This run uses the IHP SG13G2 PDK with a modified .lib file. The gates' delay, capacitance and power values were changed, so the results differ from those of the original IHP SG13G2. The other PDK files (.lef, .gds, wire RC) are unchanged.

<file path="config.mk">
export PLATFORM = ihp-sg13g2
export DESIGN_NAME = taxi_fare_ctrl_flat
export DESIGN_NICKNAME = d
export VERILOG_FILES = /design/src/rtl/taxi_fare_ctrl_if.sv /design/src/rtl/taxi_fare_ctrl.sv /design/src/flat_wrapper.sv
export SDC_FILE = /design/constraint.sdc
export NUM_CORES = 1
export LEC_CHECK = 0
export ABC_CLOCK_PERIOD_IN_PS = 2600
export BUFFER_PORTS_ARGS = -buffer_cell sg13g2_buf_1
export CORE_UTILIZATION = 25
export CTS_CLUSTER_SIZE = 7
export DETAILED_ROUTE_END_ITERATION = 10
export LIB_FILES = /design/modified/sg13g2_stdcell_typ_1p20V_25C.lib
export PLACE_DENSITY = 0.44
export SLEW_MARGIN = 20
export SYNTH_ARGS = -nofsm -noshare
export SYNTH_HDL_FRONTEND = slang
export SYNTH_SLANG_ARGS = --single-unit
</file>
<file path="constraint.sdc">
create_clock -name clk -period 2.6 [get_ports clk]
set_clock_uncertainty 0.05 [all_clocks]
set_input_delay 0.26 -clock clk [delete_from_list [all_inputs] [get_ports clk]]
set_output_delay 0.26 -clock clk [all_outputs]
set_load 0.02 [all_outputs]
</file>
<file path="src/rtl/taxi_fare_ctrl_if.sv">
// Trip-control bus between the taxi front panel / metre counter and the fare engine.
interface taxi_fare_ctrl_if;
  logic        start;
  logic        pause;
  logic        end_trip;
  logic        ack;
  logic        km_co;
  logic        sec_tick;
  logic        meter_en;
  logic        meter_clr;
  logic [13:0] fare;
  logic [10:0] km_cnt;
  logic [7:0]  wait_units;
  logic [1:0]  state;
  logic        trip_done;

  // Driver side: panel buttons, metre carry and second tick.
  modport master (
    output start, pause, end_trip, ack, km_co, sec_tick,
    input  meter_en, meter_clr, fare, km_cnt, wait_units, state, trip_done
  );

  // Fare engine side.
  modport slave (
    input  start, pause, end_trip, ack, km_co, sec_tick,
    output meter_en, meter_clr, fare, km_cnt, wait_units, state, trip_done
  );
endinterface

</file>
<file path="src/rtl/taxi_fare_ctrl.sv">
// Taxi trip controller and fare engine: sequences the metre counter and
// accumulates distance, waiting time and a saturating fare in 0.1 yuan units.
module taxi_fare_ctrl #(
  parameter int BASE_FARE   = 100,
  parameter int BASE_KM     = 3,
  parameter int PER_KM_FARE = 20,
  parameter int WAIT_UNIT   = 60,
  parameter int WAIT_FARE   = 10,
  parameter int MAX_FARE    = 9999
) (
  input  logic             clk,
  input  logic             rst_n,
  taxi_fare_ctrl_if.slave  bus
);

  typedef enum logic [1:0] {
    ST_IDLE   = 2'd0,
    ST_HIRED  = 2'd1,
    ST_WAIT   = 2'd2,
    ST_SETTLE = 2'd3
  } state_t;

  localparam int              SEC_W    = (WAIT_UNIT > 1) ? $clog2(WAIT_UNIT) : 1;
  localparam logic [SEC_W-1:0] SEC_LAST = SEC_W'(WAIT_UNIT - 1);
  localparam logic [10:0]     KM_MAX   = 11'h7ff;
  localparam logic [7:0]      WU_MAX   = 8'hff;

  state_t           state_q,     state_nxt;
  logic [13:0]      fare_q,      fare_nxt;
  logic [10:0]      km_q,        km_nxt;
  logic [7:0]       wu_q,        wu_nxt;
  logic [SEC_W-1:0] sec_q,       sec_nxt;
  logic             meter_en_q,  meter_en_nxt;
  logic             meter_clr_q, meter_clr_nxt;
  logic             done_q,      done_nxt;

  // Adds with one guard bit and clamps at the fare ceiling.
  function automatic logic [13:0] fare_add(input logic [13:0] base, input logic [13:0] inc);
    logic [14:0] sum;
    sum = {1'b0, base} + {1'b0, inc};
    return (sum > 15'(MAX_FARE)) ? 14'(MAX_FARE) : sum[13:0];
  endfunction

  // Next-state, counter and fare update for the current trip phase.
  always_comb begin
    // NOTE: every signal gets a default first so no path leaves it unassigned (no latches).
    state_nxt     = state_q;
    fare_nxt      = fare_q;
    km_nxt        = km_q;
    wu_nxt        = wu_q;
    sec_nxt       = sec_q;
    meter_clr_nxt = 1'b0;

    case (state_q)
      ST_IDLE: begin
        if (bus.start) begin
          state_nxt     = ST_HIRED;
          meter_clr_nxt = 1'b1;
          fare_nxt      = 14'(BASE_FARE);
          km_nxt        = '0;
          wu_nxt        = '0;
          sec_nxt       = '0;
        end
      end
      ST_HIRED: begin
        if (bus.km_co) begin
          if (km_q != KM_MAX) km_nxt = km_q + 11'd1;
          if (km_q >= 11'(BASE_KM)) fare_nxt = fare_add(fare_q, 14'(PER_KM_FARE));
        end
        if (bus.end_trip)   state_nxt = ST_SETTLE;
        else if (bus.pause) state_nxt = ST_WAIT;
      end
      ST_WAIT: begin
        if (bus.sec_tick) begin
          if (sec_q == SEC_LAST) begin
            sec_nxt  = '0;
            if (wu_q != WU_MAX) wu_nxt = wu_q + 8'd1;
            fare_nxt = fare_add(fare_q, 14'(WAIT_FARE));
          end else begin
            sec_nxt = sec_q + 1'b1;
          end
        end
        if (bus.end_trip)   state_nxt = ST_SETTLE;
        else if (bus.start) state_nxt = ST_HIRED;
      end
      ST_SETTLE: begin
        if (bus.ack) state_nxt = ST_IDLE;
      end
      default: state_nxt = ST_IDLE;
    endcase

    // Registered from the next state so metre gating switches on the leaving edge.
    meter_en_nxt = (state_nxt == ST_HIRED);
    done_nxt     = (state_nxt == ST_SETTLE);
  end

  // State and output registers with synchronous reset; a reset abandons the trip.
  always_ff @(posedge clk) begin
    if (!rst_n) begin
      state_q     <= ST_IDLE;
      fare_q      <= '0;
      km_q        <= '0;
      wu_q        <= '0;
      sec_q       <= '0;
      meter_en_q  <= 1'b0;
      meter_clr_q <= 1'b0;
      done_q      <= 1'b0;
    end else begin
      // NOTE: non-blocking assignments so every register samples pre-edge values.
      state_q     <= state_nxt;
      fare_q      <= fare_nxt;
      km_q        <= km_nxt;
      wu_q        <= wu_nxt;
      sec_q       <= sec_nxt;
      meter_en_q  <= meter_en_nxt;
      meter_clr_q <= meter_clr_nxt;
      done_q      <= done_nxt;
    end
  end

  assign bus.state      = state_q;
  assign bus.fare       = fare_q;
  assign bus.km_cnt     = km_q;
  assign bus.wait_units = wu_q;
  assign bus.meter_en   = meter_en_q;
  assign bus.meter_clr  = meter_clr_q;
  assign bus.trip_done  = done_q;

endmodule
</file>
<file path="src/flat_wrapper.sv">
// flat-port wrapper written by rule: the top's interface ports become plain ports
module taxi_fare_ctrl_flat 
#(
  parameter int BASE_FARE   = 100,
  parameter int BASE_KM     = 3,
  parameter int PER_KM_FARE = 20,
  parameter int WAIT_UNIT   = 60,
  parameter int WAIT_FARE   = 10,
  parameter int MAX_FARE    = 9999
)
  (clk, rst_n, bus_start, bus_pause, bus_end_trip, bus_ack, bus_km_co, bus_sec_tick, bus_meter_en, bus_meter_clr, bus_fare, bus_km_cnt, bus_wait_units, bus_state, bus_trip_done);
  taxi_fare_ctrl_if bus_i ();
  input  logic clk;
  input  logic rst_n;
  input wire logic [$bits(bus_i.start)-1:0] bus_start;
  input wire logic [$bits(bus_i.pause)-1:0] bus_pause;
  input wire logic [$bits(bus_i.end_trip)-1:0] bus_end_trip;
  input wire logic [$bits(bus_i.ack)-1:0] bus_ack;
  input wire logic [$bits(bus_i.km_co)-1:0] bus_km_co;
  input wire logic [$bits(bus_i.sec_tick)-1:0] bus_sec_tick;
  output wire logic [$bits(bus_i.meter_en)-1:0] bus_meter_en;
  output wire logic [$bits(bus_i.meter_clr)-1:0] bus_meter_clr;
  output wire logic [$bits(bus_i.fare)-1:0] bus_fare;
  output wire logic [$bits(bus_i.km_cnt)-1:0] bus_km_cnt;
  output wire logic [$bits(bus_i.wait_units)-1:0] bus_wait_units;
  output wire logic [$bits(bus_i.state)-1:0] bus_state;
  output wire logic [$bits(bus_i.trip_done)-1:0] bus_trip_done;
  assign bus_i.start = bus_start;
  assign bus_i.pause = bus_pause;
  assign bus_i.end_trip = bus_end_trip;
  assign bus_i.ack = bus_ack;
  assign bus_i.km_co = bus_km_co;
  assign bus_i.sec_tick = bus_sec_tick;
  assign bus_meter_en = bus_i.meter_en;
  assign bus_meter_clr = bus_i.meter_clr;
  assign bus_fare = bus_i.fare;
  assign bus_km_cnt = bus_i.km_cnt;
  assign bus_wait_units = bus_i.wait_units;
  assign bus_state = bus_i.state;
  assign bus_trip_done = bus_i.trip_done;
  taxi_fare_ctrl #(.BASE_FARE(BASE_FARE), .BASE_KM(BASE_KM), .PER_KM_FARE(PER_KM_FARE), .WAIT_UNIT(WAIT_UNIT), .WAIT_FARE(WAIT_FARE), .MAX_FARE(MAX_FARE)) u_core (.clk(clk), .rst_n(rst_n), .bus(bus_i));
endmodule
</file>
<file path="ihp-sg13g2_excerpts/config.mk">
# Some lines of ihp-sg13g2/config.mk
# The design's config.mk overrides what is set with ?=.
export DONT_USE_CELLS += \
sg13g2_lgcp_1 \
sg13g2_sighold \
sg13g2_slgcp_1 \
sg13g2_dfrbp_2
export CORE_MARGIN ?= 17.5
export PLACE_DENSITY ?= 0.65
export MIN_ROUTING_LAYER    ?= Metal2
export MAX_ROUTING_LAYER    ?= Metal5
</file>
<file path="ihp-sg13g2_excerpts/tech.lef">
# Some lines of ihp-sg13g2/lef/sg13g2_tech.lef
LAYER Metal1
  TYPE ROUTING ;
  DIRECTION HORIZONTAL ;
  PITCH 0.42 ;
  WIDTH 0.16 ;
END Metal1
LAYER Metal2
  TYPE ROUTING ;
  DIRECTION VERTICAL ;
  PITCH 0.48 ;
  WIDTH 0.20 ;
END Metal2
LAYER Metal3
  TYPE ROUTING ;
  DIRECTION HORIZONTAL ;
  PITCH 0.42 ;
  WIDTH 0.20 ;
END Metal3
LAYER Metal4
  TYPE ROUTING ;
  DIRECTION VERTICAL ;
  PITCH 0.48 ;
  WIDTH 0.20 ;
END Metal4
LAYER Metal5
  TYPE ROUTING ;
  DIRECTION HORIZONTAL ;
  PITCH 0.42 ;
  WIDTH 0.20 ;
END Metal5
# Some lines of ihp-sg13g2/lef/sg13g2_stdcell.lef
SITE CoreSite
  CLASS CORE ;
  SIZE 0.48 BY 3.78 ;
END CoreSite
</file>
<file path="ihp-sg13g2_excerpts/setRC.tcl">
# Some lines of ihp-sg13g2/setRC.tcl
# Resistance in kohm and capacitance in pF, per um of wire. Final timing uses extracted values instead.
set_layer_rc -layer Metal2 -resistance 2.53519E-03 -capacitance 1.69121E-04
set_layer_rc -layer Metal3 -resistance 1.54329E-03 -capacitance 1.82832E-04
set_layer_rc -layer Metal4 -resistance 6.31424E-04 -capacitance 1.66454E-04
set_layer_rc -layer Metal5 -resistance 6.84051E-04 -capacitance 8.57431E-05
set_wire_rc -signal -resistance 2.07259E-03 -capacitance 1.73072E-04
set_wire_rc -clock -resistance 2.48603E-03 -capacitance 1.44812E-04
</file>
<file path="ihp-sg13g2_excerpts/modified/cells.lib">
/* modified .lib: these are not the original PDK's values */
/* An excerpt, not the whole library; the values are the modified ones that the flow read. It holds,
   for a selection of cell families, the type with the most instances after synthesis of the first
   run. It also covers part of the worst setup path after layout of the first run. Delay tables are
   given for some arcs of that path, cut to the rows and columns near its slews and loads. Of an
   arc's conditions, only those that set its delay on the path are kept. The other tables are
   samples, cut to their first index points. Everything else is left out. */
/* /design/modified/sg13g2_stdcell_typ_1p20V_25C.lib (modified) */
library (sg13g2_stdcell_typ_1p20V_25C) {
  delay_model : table_lookup;
  capacitive_load_unit (1,pf);
  leakage_power_unit : "1pW";
  time_unit : "1ns";
  voltage_unit : "1V";
  nom_voltage : 1.2;
  power_lut_template (POWER_7x7ds1) {
    variable_1 : input_transition_time;
    variable_2 : total_output_net_capacitance;
  }
  lu_table_template (TIMING_DELAY_7x7ds1) {
    variable_1 : input_net_transition;
    variable_2 : total_output_net_capacitance;
  }
  power_lut_template (passive_POWER_7x1ds1) {
    variable_1 : input_transition_time;
  }
  cell (sg13g2_a21oi_1) {
    area : 9.072;
    cell_leakage_power : 41.2117;
    pin (Y) {
      direction : "output";
      function : "!((A1*A2)+B1)";
    }
    pin (A1) {
      direction : "input";
      capacitance : 0.0030742;
    }
    pin (A2) {
      direction : "input";
      capacitance : 0.00311048;
    }
    pin (B1) {
      direction : "input";
      capacitance : 0.00293586;
    }
  }
  cell (sg13g2_a22oi_1) {
    area : 10.8486;
    pin (Y) {
      direction : "output";
      function : "!((A1*A2)+(B1*B2))";
      timing () {
        related_pin : "B1";
        timing_sense : negative_unate;
        timing_type : combinational;
        when : "(A1 * !A2)";
        cell_rise (TIMING_DELAY_7x7ds1) {
          index_1 ("0.0966, 0.174");
          index_2 ("0.001, 0.0234");
          values ( \
            "0.119127, 0.306309", \
            "0.147496, 0.353102" \
          );
        }
      }
    }
    pin (A1) {
      direction : "input";
      capacitance : 0.00316568;
    }
    pin (A2) {
      direction : "input";
      capacitance : 0.0031576;
    }
    pin (B1) {
      direction : "input";
      capacitance : 0.00309863;
    }
    pin (B2) {
      direction : "input";
      capacitance : 0.0030757;
    }
  }
  cell (sg13g2_and2_1) {
    area : 9.072;
    cell_leakage_power : 63.3006;
    pin (X) {
      direction : "output";
      function : "(A*B)";
      timing () {
        related_pin : "A";
        timing_sense : positive_unate;
        timing_type : combinational;
        cell_rise (TIMING_DELAY_7x7ds1) {
          index_1 ("0.0186, 0.0966, 0.174");
          index_2 ("0.001, 0.0234");
          values ( \
            "0.0875127, 0.178308", \
            "0.130003, 0.222083", \
            "0.157887, 0.251057" \
          );
        }
      }
    }
    pin (A) {
      direction : "input";
      capacitance : 0.00190692;
    }
    pin (B) {
      direction : "input";
      capacitance : 0.00190209;
    }
  }
  cell (sg13g2_buf_1) {
    area : 7.2576;
    cell_leakage_power : 39.7141;
    pin (X) {
      direction : "output";
      function : "A";
      timing () {
        related_pin : "A";
        timing_sense : positive_unate;
        timing_type : combinational;
        cell_rise (TIMING_DELAY_7x7ds1) {
          index_1 ("0.174, 0.3294, 0.6408");
          index_2 ("0.0234, 0.039");
          values ( \
            "0.314233, 0.394391", \
            "0.372975, 0.452982", \
            "0.458175, 0.537495" \
          );
        }
      }
    }
    pin (A) {
      direction : "input";
      capacitance : 0.00160701;
    }
  }
  cell (sg13g2_dfrbpq_1) {
    area : 48.9888;
    cell_leakage_power : 306.31;
    pin (Q) {
      direction : "output";
      function : "IQ";
      timing () {
        related_pin : "CLK";
        timing_sense : non_unate;
        timing_type : rising_edge;
        cell_rise (TIMING_DELAY_7x7ds1) {
          index_1 ("0.0186, 0.0966, 0.174");
          index_2 ("0.001, 0.0234, 0.039");
          values ( \
            "0.239157, 0.338981, 0.405254", \
            "0.296641, 0.397344, 0.463795", \
            "0.335915, 0.436433, 0.502867" \
          );
        }
      }
    }
    pin (CLK) {
      direction : "input";
      capacitance : 0.00293586;
      internal_power () {
        rise_power (passive_POWER_7x1ds1) {
          index_1 ("0.0186, 0.0966");
          values ( \
            "0.0169016, 0.0163106" \
          );
        }
      }
    }
    pin (D) {
      direction : "input";
      capacitance : 0.0015048;
    }
    pin (RESET_B) {
      direction : "input";
      capacitance : 0.00539186;
    }
    ff (IQ,IQN) {
      clear : "RESET_B'";
      clocked_on : "CLK";
      next_state : "D";
    }
  }
  cell (sg13g2_inv_1) {
    area : 5.4432;
    cell_leakage_power : 34.0217;
    pin (Y) {
      direction : "output";
      function : "!(A)";
      timing () {
        related_pin : "A";
        timing_sense : negative_unate;
        timing_type : combinational;
        cell_rise (TIMING_DELAY_7x7ds1) {
          index_1 ("0.0186, 0.0966, 0.174");
          index_2 ("0.001, 0.0234");
          values ( \
            "0.0240607, 0.0993294", \
            "0.0466051, 0.149033", \
            "0.0578674, 0.188405" \
          );
        }
      }
    }
    pin (A) {
      direction : "input";
      capacitance : 0.00249468;
    }
  }
  cell (sg13g2_mux2_1) {
    area : 18.144;
    cell_leakage_power : 145.34;
    pin (X) {
      direction : "output";
      function : "(!S*A0)+(S*A1)";
      timing () {
        related_pin : "S";
        timing_sense : positive_unate;
        timing_type : combinational;
        when : "(!A0 * A1)";
        cell_rise (TIMING_DELAY_7x7ds1) {
          index_1 ("0.174, 0.3294");
          index_2 ("0.001, 0.0234");
          values ( \
            "0.157222, 0.238845", \
            "0.197011, 0.281421" \
          );
        }
      }
    }
    pin (A0) {
      direction : "input";
      capacitance : 0.00236347;
    }
    pin (A1) {
      direction : "input";
      capacitance : 0.00245192;
    }
    pin (S) {
      direction : "input";
      capacitance : 0.00429276;
    }
  }
  cell (sg13g2_nand2_1) {
    area : 7.2576;
    cell_leakage_power : 48.7474;
    pin (Y) {
      direction : "output";
      function : "!(A*B)";
    }
    pin (A) {
      direction : "input";
      capacitance : 0.00210673;
    }
    pin (B) {
      direction : "input";
      capacitance : 0.00217403;
    }
  }
  cell (sg13g2_nand3_1) {
    area : 9.072;
    pin (Y) {
      direction : "output";
      function : "!(A*B*C)";
      timing () {
        related_pin : "A";
        timing_sense : negative_unate;
        timing_type : combinational;
        cell_fall (TIMING_DELAY_7x7ds1) {
          index_1 ("0.174, 0.3294");
          index_2 ("0.001, 0.0234");
          values ( \
            "0.0924839, 0.272515", \
            "0.116798, 0.336104" \
          );
        }
      }
    }
    pin (A) {
      direction : "input";
      capacitance : 0.00210223;
    }
    pin (B) {
      direction : "input";
      capacitance : 0.00219693;
    }
    pin (C) {
      direction : "input";
      capacitance : 0.00217479;
    }
  }
  cell (sg13g2_nor2_1) {
    area : 7.2576;
    cell_leakage_power : 34.8279;
    pin (Y) {
      direction : "output";
      function : "!(A+B)";
      internal_power () {
        related_pin : "B";
        rise_power (POWER_7x7ds1) {
          index_1 ("0.0186, 0.0966");
          index_2 ("0.001, 0.0234, 0.039");
          values ( \
            "0.00283408, 0.00336417, 0.00336735", \
            "0.00272824, 0.0030428, 0.00308786" \
          );
        }
      }
    }
    pin (A) {
      direction : "input";
      capacitance : 0.00212848;
    }
    pin (B) {
      direction : "input";
      capacitance : 0.00204334;
    }
  }
  cell (sg13g2_nor2b_1) {
    area : 9.072;
    pin (Y) {
      direction : "output";
      function : "!(A+!B_N)";
      timing () {
        related_pin : "B_N";
        timing_sense : positive_unate;
        timing_type : combinational;
        cell_rise (TIMING_DELAY_7x7ds1) {
          index_1 ("0.0186, 0.0966, 0.174");
          index_2 ("0.001, 0.0234");
          values ( \
            "0.084112, 0.237743", \
            "0.123352, 0.277272", \
            "0.148577, 0.302709" \
          );
        }
      }
    }
    pin (A) {
      direction : "input";
      capacitance : 0.00204644;
    }
    pin (B_N) {
      direction : "input";
      capacitance : 0.00158615;
    }
  }
  cell (sg13g2_o21ai_1) {
    area : 9.072;
    cell_leakage_power : 97.5128;
    pin (Y) {
      direction : "output";
      function : "!((A1+A2)*B1)";
      timing () {
        related_pin : "A1";
        timing_sense : negative_unate;
        timing_type : combinational;
        cell_rise (TIMING_DELAY_7x7ds1) {
          index_1 ("0.0186, 0.0966");
          index_2 ("0.001, 0.0234");
          values ( \
            "0.112962, 0.37793", \
            "0.161139, 0.432694" \
          );
        }
      }
      internal_power () {
        related_pin : "B1";
        rise_power (POWER_7x7ds1) {
          index_1 ("0.0186, 0.0966");
          index_2 ("0.001, 0.0234");
          values ( \
            "0.00312431, 0.00407176", \
            "0.00284137, 0.00363633" \
          );
        }
      }
    }
    pin (A1) {
      direction : "input";
      capacitance : 0.00279839;
    }
    pin (A2) {
      direction : "input";
      capacitance : 0.0027727;
    }
    pin (B1) {
      direction : "input";
      capacitance : 0.00266399;
    }
  }
  cell (sg13g2_or2_1) {
    area : 9.072;
    cell_leakage_power : 62.0433;
    pin (X) {
      direction : "output";
      function : "(A+B)";
      timing () {
        related_pin : "A";
        timing_sense : positive_unate;
        timing_type : combinational;
        cell_rise (TIMING_DELAY_7x7ds1) {
          index_1 ("0.0186, 0.0966");
          index_2 ("0.001, 0.0234, 0.039");
          values ( \
            "0.062567, 0.135799, 0.184009", \
            "0.103819, 0.177631, 0.225901" \
          );
        }
      }
    }
    pin (A) {
      direction : "input";
      capacitance : 0.00204906;
    }
    pin (B) {
      direction : "input";
      capacitance : 0.00190661;
    }
  }
  cell (sg13g2_tiehi) {
    area : 7.2576;
    cell_leakage_power : 20.9038;
    pin (L_HI) {
      direction : "output";
      function : "1";
    }
  }
  cell (sg13g2_xnor2_1) {
    area : 14.5152;
    cell_leakage_power : 68.1684;
    pin (Y) {
      direction : "output";
      function : "!(A^B)";
      timing () {
        related_pin : "A";
        timing_sense : non_unate;
        timing_type : combinational;
        cell_rise (TIMING_DELAY_7x7ds1) {
          index_1 ("0.0186, 0.0966");
          index_2 ("0.001, 0.0234");
          values ( \
            "0.0821381, 0.281487", \
            "0.123726, 0.33006" \
          );
        }
      }
    }
    pin (A) {
      direction : "input";
      capacitance : 0.00466609;
    }
    pin (B) {
      direction : "input";
      capacitance : 0.0042233;
    }
  }
}
</file>
# results with the modified .lib
== Cells and area after synthesis of the first run, for the excerpt's cell types ==
Cells by type
  nor2_1: count 45, total area 326.6 um2
  dfrbpq_1: count 44, total area 2155.5 um2
  o21ai_1: count 36, total area 326.6 um2
  nand2_1: count 31, total area 225.0 um2
  a21oi_1: count 29, total area 263.1 um2
  nand3_1: count 22, total area 199.6 um2
  and2_1: count 18, total area 163.3 um2
  inv_1: count 17, total area 92.5 um2
  a22oi_1: count 10, total area 108.5 um2
  nor2b_1: count 9, total area 81.6 um2
  buf_1: count 9, total area 65.3 um2
  xnor2_1: count 5, total area 72.6 um2
  or2_1: count 5, total area 45.4 um2
  mux2_1: count 3, total area 54.4 um2
  tiehi: count 1, total area 7.3 um2
  other types (19): count 123, total area 1623.9 um2
  all cells: count 407, total area 5811.1 um2

== Slew, load and delay along the final worst setup path of the first run ==
With extracted wires. A load is pins plus wire; the timer also models wire resistance, so a delay can differ from the table's value at that load.
Launch
  kind: reg2reg
  launch clock arrival: 0.3327 ns
Arcs
  dfrbpq_1: timing arc CLK->Q, edge in and out rise->rise, wire delay to the input 0.0000 ns, input slew 0.0567 ns, load capacitance 0.0357 pF, arc delay 0.4192 ns, arrival at the output 0.7518 ns
  mux2_1: timing arc S->X, edge in and out rise->rise, wire delay to the input 0.0010 ns, input slew 0.2293 ns, load capacitance 0.0049 pF, arc delay 0.1857 ns, arrival at the output 0.9385 ns
  nor2b_1: timing arc B_N->Y, edge in and out rise->rise, wire delay to the input 0.0000 ns, input slew 0.0502 ns, load capacitance 0.0224 pF, arc delay 0.2468 ns, arrival at the output 1.1853 ns
  a21oi_1: timing arc B1->Y, edge in and out rise->fall, wire delay to the input 0.0002 ns, input slew 0.2370 ns, load capacitance 0.0095 pF, arc delay 0.1430 ns, arrival at the output 1.3285 ns
  nor2_1: timing arc B->Y, edge in and out fall->rise, wire delay to the input 0.0002 ns, input slew 0.1228 ns, load capacitance 0.0364 pF, arc delay 0.3393 ns, arrival at the output 1.6680 ns
  buf_1: timing arc A->X, edge in and out rise->rise, wire delay to the input 0.0002 ns, input slew 0.3645 ns, load capacitance 0.0308 pF, arc delay 0.4203 ns, arrival at the output 2.0886 ns
  nand3_1: timing arc A->Y, edge in and out rise->fall, wire delay to the input 0.0005 ns, input slew 0.2451 ns, load capacitance 0.0045 pF, arc delay 0.1344 ns, arrival at the output 2.2235 ns
  a22oi_1: timing arc B1->Y, edge in and out fall->rise, wire delay to the input 0.0000 ns, input slew 0.1034 ns, load capacitance 0.0059 pF, arc delay 0.1631 ns, arrival at the output 2.3866 ns
End of the path
  arrival: 2.3867 ns
  required time: 2.6623 ns
  path slack: 0.2756 ns

# results with the modified .lib
==> results of run 1 <==
[state kept, by name (all words and copies together) (netlist names)]
signal and cells:
u_core.bus.fare 14, u_core.bus.km_cnt 11, u_core.bus.wait_units 8, u_core.sec_q 6, u_core.bus.state 2, u_core.bus.meter_clr 1, u_core.bus.meter_en 1, u_core.bus.trip_done 1
[kinds of logic after synthesis]
family,after synthesis,synth area share [%]
simple gates,204,31.7
compound gates,101,18.3
flops,44,37.1
buf+inv,44,9.40
xor+xnor,10,2.50
mux,3,0.937
other cells,1,0.125
[Yosys cell counts, types with 2 or more instances]
| master | n |
|---|---|
| nand2b_1 | 8 |
| nor2b_1 | 9 |
| a221oi_1 | 15 |
| a21o_1 | 8 |
| nand4_1 | 17 |
| xor2_1 | 5 |
| and2_1 | 18 |
| and3_1 | 6 |
| buf_1 | 9 |
| nand3_1 | 22 |
| a21oi_1 | 29 |
| a22oi_1 | 10 |
| dfrbpq_1 | 44 |
| buf_8 | 5 |
| buf_4 | 8 |
| or2_1 | 5 |
| nor3_1 | 19 |
| buf_2 | 2 |
| o21ai_1 | 36 |
| xnor2_1 | 5 |
| and4_1 | 3 |
| nor4_1 | 13 |
| mux2_1 | 3 |
| nand3b_1 | 4 |
| a21oi_2 | 2 |
| or3_1 | 2 |
| inv_1 | 17 |
| nor2_1 | 45 |
| buf_16 | 3 |
| nand2_1 | 31 |
[worst max-delay path, cell delays in order (launching register included)]
cell,delay [ps]
dfrbpq_1,420
mux2_1,190
nor2b_1,250
a21oi_1,140
nor2_1,340
buf_1,420
nand3_1,130
a22oi_1,160
[path summary, 6_finish.rpt]
kind / slack, ps / to / startpoint
worst max register to register: 280 / u_core.bus.fare[11] / u_core.bus.state[1]
worst min-delay path: 230 / u_core.bus.state[0] / bus_end_trip
worst min register to register: 420 / u_core.bus.wait_units[7] / u_core.bus.wait_units[7]
worst max-delay path: 280 / u_core.bus.fare[11] / u_core.bus.state[1]
[stage by stage]
step / power [mW] / hold slack (ps) / worst slack (ps)
after detailed placement: 1.69 / 412 / 74.9
after CTS: 2.29 / 225 / 39.2
after global routing: 2.34 / 254 / 9.17
final: 2.27 / 232 / 276
after global placement: 1.69 / 416 / 70.4
after floorplan: 1.66 / 370 / 428
[power by group]
part           switching, mW  internal [mW]  total (mW)
clock                  0.185          0.418       0.603
combinational          0.128         0.0878       0.216
sequential            0.0175           1.43        1.45
total                  0.331           1.94        2.27
[cell type report]
| cell class | count | share of cell area, % |
|---|---|---|
| clock buffer | 13 | 4.12 |
| inverter | 17 | 1.41 |
| multi-input combinational | 318 | 47.5 |
| sequential | 44 | 32.9 |
| tie | 44 | 4.87 |
| timing repair buffer | 83 | 9.29 |
[per-layer routing]
layer / wire [µm] / part of all wire, %
Metal5: 0 / 0
Metal4: 642 / 4.6
Metal3: 6370 / 45
Metal2: 7000 / 50
==> results.md, run 1 <==
- Max-fanout violation count: 0
- Final Cell Area: 6560 µm²
- Tcrit/Tclk final: 89.4%
- DRT antenna net count: 0
- Metal4 usage: 0.0377%
- Highest fanout seen on the critical path: 8
- DR DRC count: 0
- Syn. warnings: 1
- Die Y: 187 µm
- Drt first pass iters: 4
- Share of cells above drive strength 1: 4.05%
- # fillers: 1584
- Grt ovf: 0
- PwrDens: 346 nW/µm²
- Syn Inst Count: 407
- CTS tree: built
- Wire per inst: 27.0 µm
- Synth Register Bits: 44
- Hold-fix buffers at CTS: 0
- CP Capture Type: register
- Gr usage total: 5.43%
- # Post-CTS Setup Buffers: 0
- Min-delay worst type: in2reg
- Initial Utilization: 25.9%
- CTS Buf Count: 9
- Synth top area share: 37.1%
- Leading cell type in the layout, fill and taps excluded: buf_1
- Seq/Total Area, Yosys: 37.1%
- P_leak: 369 nW
- CTS Buffer Depth: 2
- R2R cell count: 7
- Layout Cells excl Fill: 519
- Antenna Diode Count: 0
- Clock Latency Late Sink: 340 ps
- 1st-iter DRT viols: 213
- Final Hold Viols: 0
- Post-CTS Resized: 0
- Drt via density: 6.21
- Detailed placer's ending HPWL: 11200 µm
- Tapcell count: 0
- Antenna violations before repair: 0
- First-pass GRT wire length: 22000 µm
- Placer Congestion: 0.500
- Reg clk slew, reported paths: 60 ps
- Register area: 2160 µm²
- Yosys top cell by area: dfrbpq_1
- Core box area: 22400 µm²
- FP Rows: 39
- Arr. time, crit path: 2390 ps
- DRT Wirelength: 14000 µm
- Least-Margin Pin Slew: 517 ps
- Dpl cells: 506
- Prevailing post-synth register cell: dfrbpq_1
- # Max-Cap Violations: 0
- Vias in the first global route: 3354
- Area contributors post-synth: dfrbpq_1 37%, nor2_1 5.6%, o21ai_1 5.6%, a21oi_1 4.5%, nand2_1 3.9%
- Cell variety after synth: 34
- Multi-input gate area: 3110 µm²
- Syn-to-layout area delta: 12.9%
- Most frequent cells in the layout: 82 x buf_1, 45 x nor2_1, 44 x dfrbpq_1, 44 x tiehi, 36 x o21ai_1
- Routed via count: 3222
- Post-Syn Area: 5810 µm²
- TNS Setup: 0 ps
- Setup CP Type: reg2reg
- Max Freq: 0.430 GHz
- Status: complete, no violations
- Final setup viols: 0
- Critical Path Source Type: register
- Largest net degree at the start of global routing: 9
- Synth Area per Inst: 14.3 µm²
- H-tree depth: 3
- Fin crit period: 2320 ps
- RSZ-0062 raised after global routing: no
- Peak VDD IR: 0.00244 V
- Clock sinks: 44
- Gr busiest metal: Metal2
- GR Util Metal3: 8.82%
- WP data required: 2660 ps
- CTS root buf: buf_8
- # IOs: 46
- Number of buffers added on ports: 45
- Max-slew headroom: 79.4%
- Area post-placement: 6270 µm²
- Die X: 187 µm
- Final core utilization: 29.2%
- Final net count: 525
- Grt Metal2 use: 13.3%
- Pins Over Slew Limit: 0
- Cells on Worst Hold Path: 3
- Die area: 35100 µm²
(Power assumes the default switching activity.)
==> run 2: changes to the inputs <==
--- a/config.mk
+++ b/config.mk
@@ -8,6 +8,7 @@
 export ABC_CLOCK_PERIOD_IN_PS = 2600
 export BUFFER_PORTS_ARGS = -buffer_cell sg13g2_buf_1
 export CORE_UTILIZATION = 25
+export CTS_BUF_LIST = sg13g2_buf_8
 export CTS_CLUSTER_SIZE = 7
 export DETAILED_ROUTE_END_ITERATION = 10
 export LIB_FILES = /design/modified/sg13g2_stdcell_typ_1p20V_25C.lib
# results with the modified .lib
==> results.md, run 2 (synthesis results as in run 1) <==
- Status: complete, no violations
- Max FFs per register: 14
- Critical Path Source Type: register
- Number of buffers added on ports: 45
- Internal: 1.87 mW
- # Post-CTS Setup Buffers: 0
- Antenna Diode Count: 0
- Leading cell type in the layout, fill and taps excluded: buf_1
- CTS Buffer Depth: 2
- CP Capture Type: register
- P_leak: 370 nW
- Max-slew headroom: 79.3%
- TNS Setup: 0 ps
- Core box area: 22400 µm²
- Hold_ws: 232 ps
- DR DRC count: 0
- Clock Latency Late Sink: 340 ps
- Vias in the first global route: 3363
- 1st-iter DRT viols: 207
- Routed via count: 3267
- Max-fanout violation count: 0
- Least-Margin Pin Slew: 519 ps
- Hold Startpoint: bus_end_trip
- Clock sinks: 44
- Peak VDD IR: 0.00244 V
- Setup WS pre-CTS: 74.9 ps
- PwrDens: 337 nW/µm²
- First-pass GRT wire length: 22100 µm
- WP data required: 2650 ps
- Grt ovf: 0
- DRT antenna net count: 0
- Arr. time, crit path: 2390 ps
- Detailed placer's ending HPWL: 11200 µm
- Share of power burned in the clock network: 24.3%
- H-tree depth: 3
- FF-to-FF Start: u_core.bus.fare[4]
- Sw frac: 15.1%
- CTS Buf Count: 9
- Min-delay worst type: in2reg
- DRT Wirelength: 14100 µm
- Drt first pass iters: 4
- Syn-to-layout area delta: 12.3%
- Highest fanout seen on the critical path: 8
- Die area: 35100 µm²
- Multi-input gate area: 3110 µm²
- Tcrit/Tclk final: 89.9%
- Fin crit period: 2340 ps
- Initial Utilization: 25.9%
- Layout Cells excl Fill: 519
- Gr usage total: 5.43%
- Metal2 wire length: 7140 µm
- Reg clk slew, reported paths: 60 ps
- CTS tree: built
- Most frequent cells in the layout: 82 x buf_1, 45 x nor2_1, 44 x dfrbpq_1, 44 x tiehi, 36 x o21ai_1
- Antenna violations before repair: 0
- Share of cells above drive strength 1: 3.28%
- Setup CP Type: reg2reg
- Die X: 187 µm
- Crit path launch: u_core.bus.fare[4]
- Largest net degree at the start of global routing: 9
- Final net count: 525
- Total power draw: 2.20 mW
- DR WL Metal3: 6370 µm
- Placer Congestion: 0.500
- Final Hold Viols: 0
- Wire per inst: 27.1 µm
- # Max-Cap Violations: 0
- # fillers: 1589
- Final setup viols: 0
- Max Freq: 0.428 GHz
- Dpl cells: 506
- Psw: 0.333 mW
- Tapcell count: 0
- Pins Over Slew Limit: 0
- RSZ-0062 raised after global routing: no
- Logic pwr share: 9.9%
- FP Rows: 39
- Drt via density: 6.29
- Die Y: 187 µm
- # IOs: 46
- Register area: 2160 µm²
- CTS root buf: buf_8
- WL Metal4: 513 µm
- Reg power frac: 65.8%
- Setup ws final: 263 ps
-- run 2: repair_timing --
| action | in CTS | in global routing |
|---|---|---|
| hold buffers | 0 | 0 |
| gates resized for setup | 0 | 4 |
| endpoints found under the setup margin | 0 | 6 |
-- run 2: routing by layer --
layer   global-route usage, %  vias up  part of all wire, %
Metal5                      0        -                 0.26
Metal3                   8.88      100                   45
Metal2                   13.3     1485                   51
Metal1                      -     1674                    -
Metal4                 0.0377        8                  3.6
-- run 2: through the flow --
step                      util [%]  instance area [µm²]
after floorplan                  -                 6120
after global placement        28.0                 6270
after detailed placement      28.0                 6270
after CTS                     29.0                 6510
after global routing          29.1                 6520
final                         29.1                 6520
-- run 2: critical path: stages, from the launching register on --
cell	delay (ps)
dfrbpq_1	410
buf_1	260
nand2_1	90
nor2_1	120
buf_1	290
a22oi_1	260
o21ai_1	260
a21oi_1	160
a221oi_1	210
-- run 2: power groups by stage --
stage               Clock, mW  Sequential (mW)  Combinational (mW)
floorplan                   0             1.48               0.181
global placement            0             1.47               0.220
detailed placement          0             1.48               0.216
CTS                     0.551             1.45               0.217
global route            0.577             1.45               0.244
finish                  0.535             1.45               0.217
-- run 2: area by class of cell --
| cell class | count | area share (%) |
|---|---|---|
| sequential | 44 | 33.0 |
| multi-input combinational | 318 | 47.7 |
| clock inverter | 4 | 0.334 |
| inverter | 17 | 1.42 |
| clock buffer | 9 | 3.25 |
| tie | 44 | 4.89 |
| timing repair buffer | 83 | 9.34 |
-- run 2: path summary, 6_finish.rpt --
kind / slack [ps] / to / cells past startpoint
worst min-delay path: 230 / u_core.bus.state[0] / 3
worst max register to register: 260 / u_core.bus.fare[9] / 8
worst max-delay path: 260 / u_core.bus.fare[9] / 8
worst min register to register: 420 / u_core.bus.wait_units[7] / 2
==> run 3: changes to the inputs <==
--- a/config.mk
+++ b/config.mk
@@ -7,6 +7,7 @@
 export LEC_CHECK = 0
 export ABC_CLOCK_PERIOD_IN_PS = 2600
 export BUFFER_PORTS_ARGS = -buffer_cell sg13g2_buf_1
+export CORE_ASPECT_RATIO = 0.8
 export CORE_UTILIZATION = 25
 export CTS_BUF_LIST = sg13g2_buf_8
 export CTS_CLUSTER_SIZE = 7
# results with the modified .lib
==> results.md, run 3 (synthesis results as in run 1) <==
- CTS root buf: buf_8
- Slowest cell delay on critical path: 420 ps
- Max-fanout violation count: 0
- Peak VDD IR: 0.00309 V
- Status: complete, no violations
- Routed via count: 3251
- Largest net degree at the start of global routing: 9
- Critical Path Source Type: register
- Reg power frac: 65.6%
- Grt ovf: 0
- Cell mode on critical path: a221oi_1
- Wire per inst: 28.2 µm
- Max FFs per register: 14
- Setup CP Type: reg2reg
- CP top delay family: simple AND/OR/NAND/NOR gates
- Fin crit period: 2420 ps
- P_leak: 370 nW
- Antenna Diode Count: 0
- Tapcell count: 0
- Reg clk slew, reported paths: 60 ps
- Logic pwr share: 10.2%
- DRT Wirelength: 14600 µm
- Die Y: 171 µm
- Psw: 0.338 mW
- H-tree depth: 3
- Placer Congestion: 0.493
- # IOs: 46
- Area post-placement: 6250 µm²
- Highest fanout seen on the critical path: 8
- 1st-iter DRT viols: 153
- Tcrit/Tclk final: 93.1%
- Min-delay worst type: in2reg
- Final Hold Viols: 0
- Final setup viols: 0
- CTS tree: built
- Clock sinks: 44
- Clock Latency Late Sink: 340 ps
- Die area: 35200 µm²
- CTS Buffer Depth: 2
- DR DRC count: 0
- Most frequent cells in the layout: 78 x buf_1, 44 x dfrbpq_1, 44 x tiehi
- Final net count: 523
- Hold-fix buffers at CTS: 0
- Share of cells above drive strength 1: 4.45%
- Pins Over Slew Limit: 0
- FP Rows: 35
- Drt first pass iters: 6
- Vias in the first global route: 3327
- Detailed placer's ending HPWL: 11600 µm
- Max Freq: 0.413 GHz
- Leading cell type in the layout, fill and taps excluded: buf_1
- Initial Utilization: 25.9%
- Max-slew headroom: 79.5%
- TNS Setup: 0 ps
- RSZ-0062 raised after global routing: no
- Gr usage total: 5.74%
- Syn-to-layout area delta: 12.6%
- Core box area: 22500 µm²
- Share of power burned in the clock network: 24.2%
- Sw frac: 15.3%
- CP bufs+invs: 0
- Crit path cell chain: nand3_1, nor2_1, a221oi_1, or2_1, a221oi_1, a221oi_1
- PwrDens: 338 nW/µm²
- First-pass GRT wire length: 22800 µm
- Die X: 205 µm
- Drt via density: 6.29
- Least-Margin Pin Slew: 514 ps
- Slowest CP cell: a221oi_1
- Arr. time, crit path: 2480 ps
- Internal: 1.87 mW
- CP Capture Type: register
- Number of buffers added on ports: 45
- Final Cell Area: 6540 µm²
- Antenna violations before repair: 0
- # Max-Cap Violations: 0
- CTS Buf Count: 9
- DRT antenna net count: 0
- WP data required: 2660 ps
[run 3: cell count changes in the layout (fill, tap and decap cells not counted), sizes merged]
| cell | change |
|---|---|
| buf | -2 |
[run 3: power groups by stage]
stage               Combinational [mW]  Sequential, mW  Clock [mW]
detailed placement               0.219            1.47           0
global route                     0.251            1.45       0.579
CTS                              0.220            1.45       0.552
floorplan                        0.181            1.48           0
finish                           0.225            1.45       0.535
global placement                 0.220            1.47           0
[run 3: timing repair]
action / CTS / global route
endpoints found under the setup margin: 0 / 10
resized for setup: 0 / 7
setup buffers: 0 / 2
[run 3: area by class of cell]
class                      count  area [µm²]
fill                        1588       15900
multi-input combinational    318        3140
sequential                    44        2160
timing repair buffer          81         599
tie                           44         319
clock buffer                   9         212
inverter                      17        92.5
clock inverter                 4        21.8
[run 3: routing by layer]
layer / wire, µm / global-route usage, % / vias up
Metal4: 137 / 0 / 0
Metal1: - / - / 1673
Metal3: 7200 / 10.1 / 42
Metal2: 7220 / 13.2 / 1536
Metal5: 0 / 0 / -
[run 3: stage by stage]
| stage | setup slack [ps] | cells | util (%) | total power, mW | hold slack (ps) |
|---|---|---|---|---|---|
| 2_1_floorplan | 428 | 450 | - | 1.66 | 370 |
| 3_3_place_gp | 140 | 502 | 27.8 | 1.69 | 415 |
| 3_5_place_dp | 125 | 502 | 27.8 | 1.69 | 416 |
| 4_1_cts | 95.6 | 515 | 28.8 | 2.22 | 216 |
| 5_1_grt | 3.53 | 517 | 29.1 | 2.28 | 233 |
| 6_report | 179 | 517 | 29.1 | 2.21 | 229 |
[run 3: worst paths after layout]
| path | from | end | slack, ps | depth (start not counted) |
|---|---|---|---|---|
| worst min register to register | u_core.sec_q[1] | u_core.sec_q[1] | 450 | 2 |
| worst max register to register | u_core.bus.fare[7] | u_core.bus.fare[6] | 180 | 6 |
| worst min-delay path | bus_end_trip | u_core.bus.state[0] | 230 | 3 |
| worst max-delay path | u_core.bus.fare[7] | u_core.bus.fare[6] | 180 | 6 |
[run 3: worst register-to-register path: stages (launching register included)]
cell and delay, ps:
dfrbpq_1 410, nand3_1 330, nor2_1 240, a221oi_1 260
or2_1 320, a221oi_1 420, a221oi_1 180
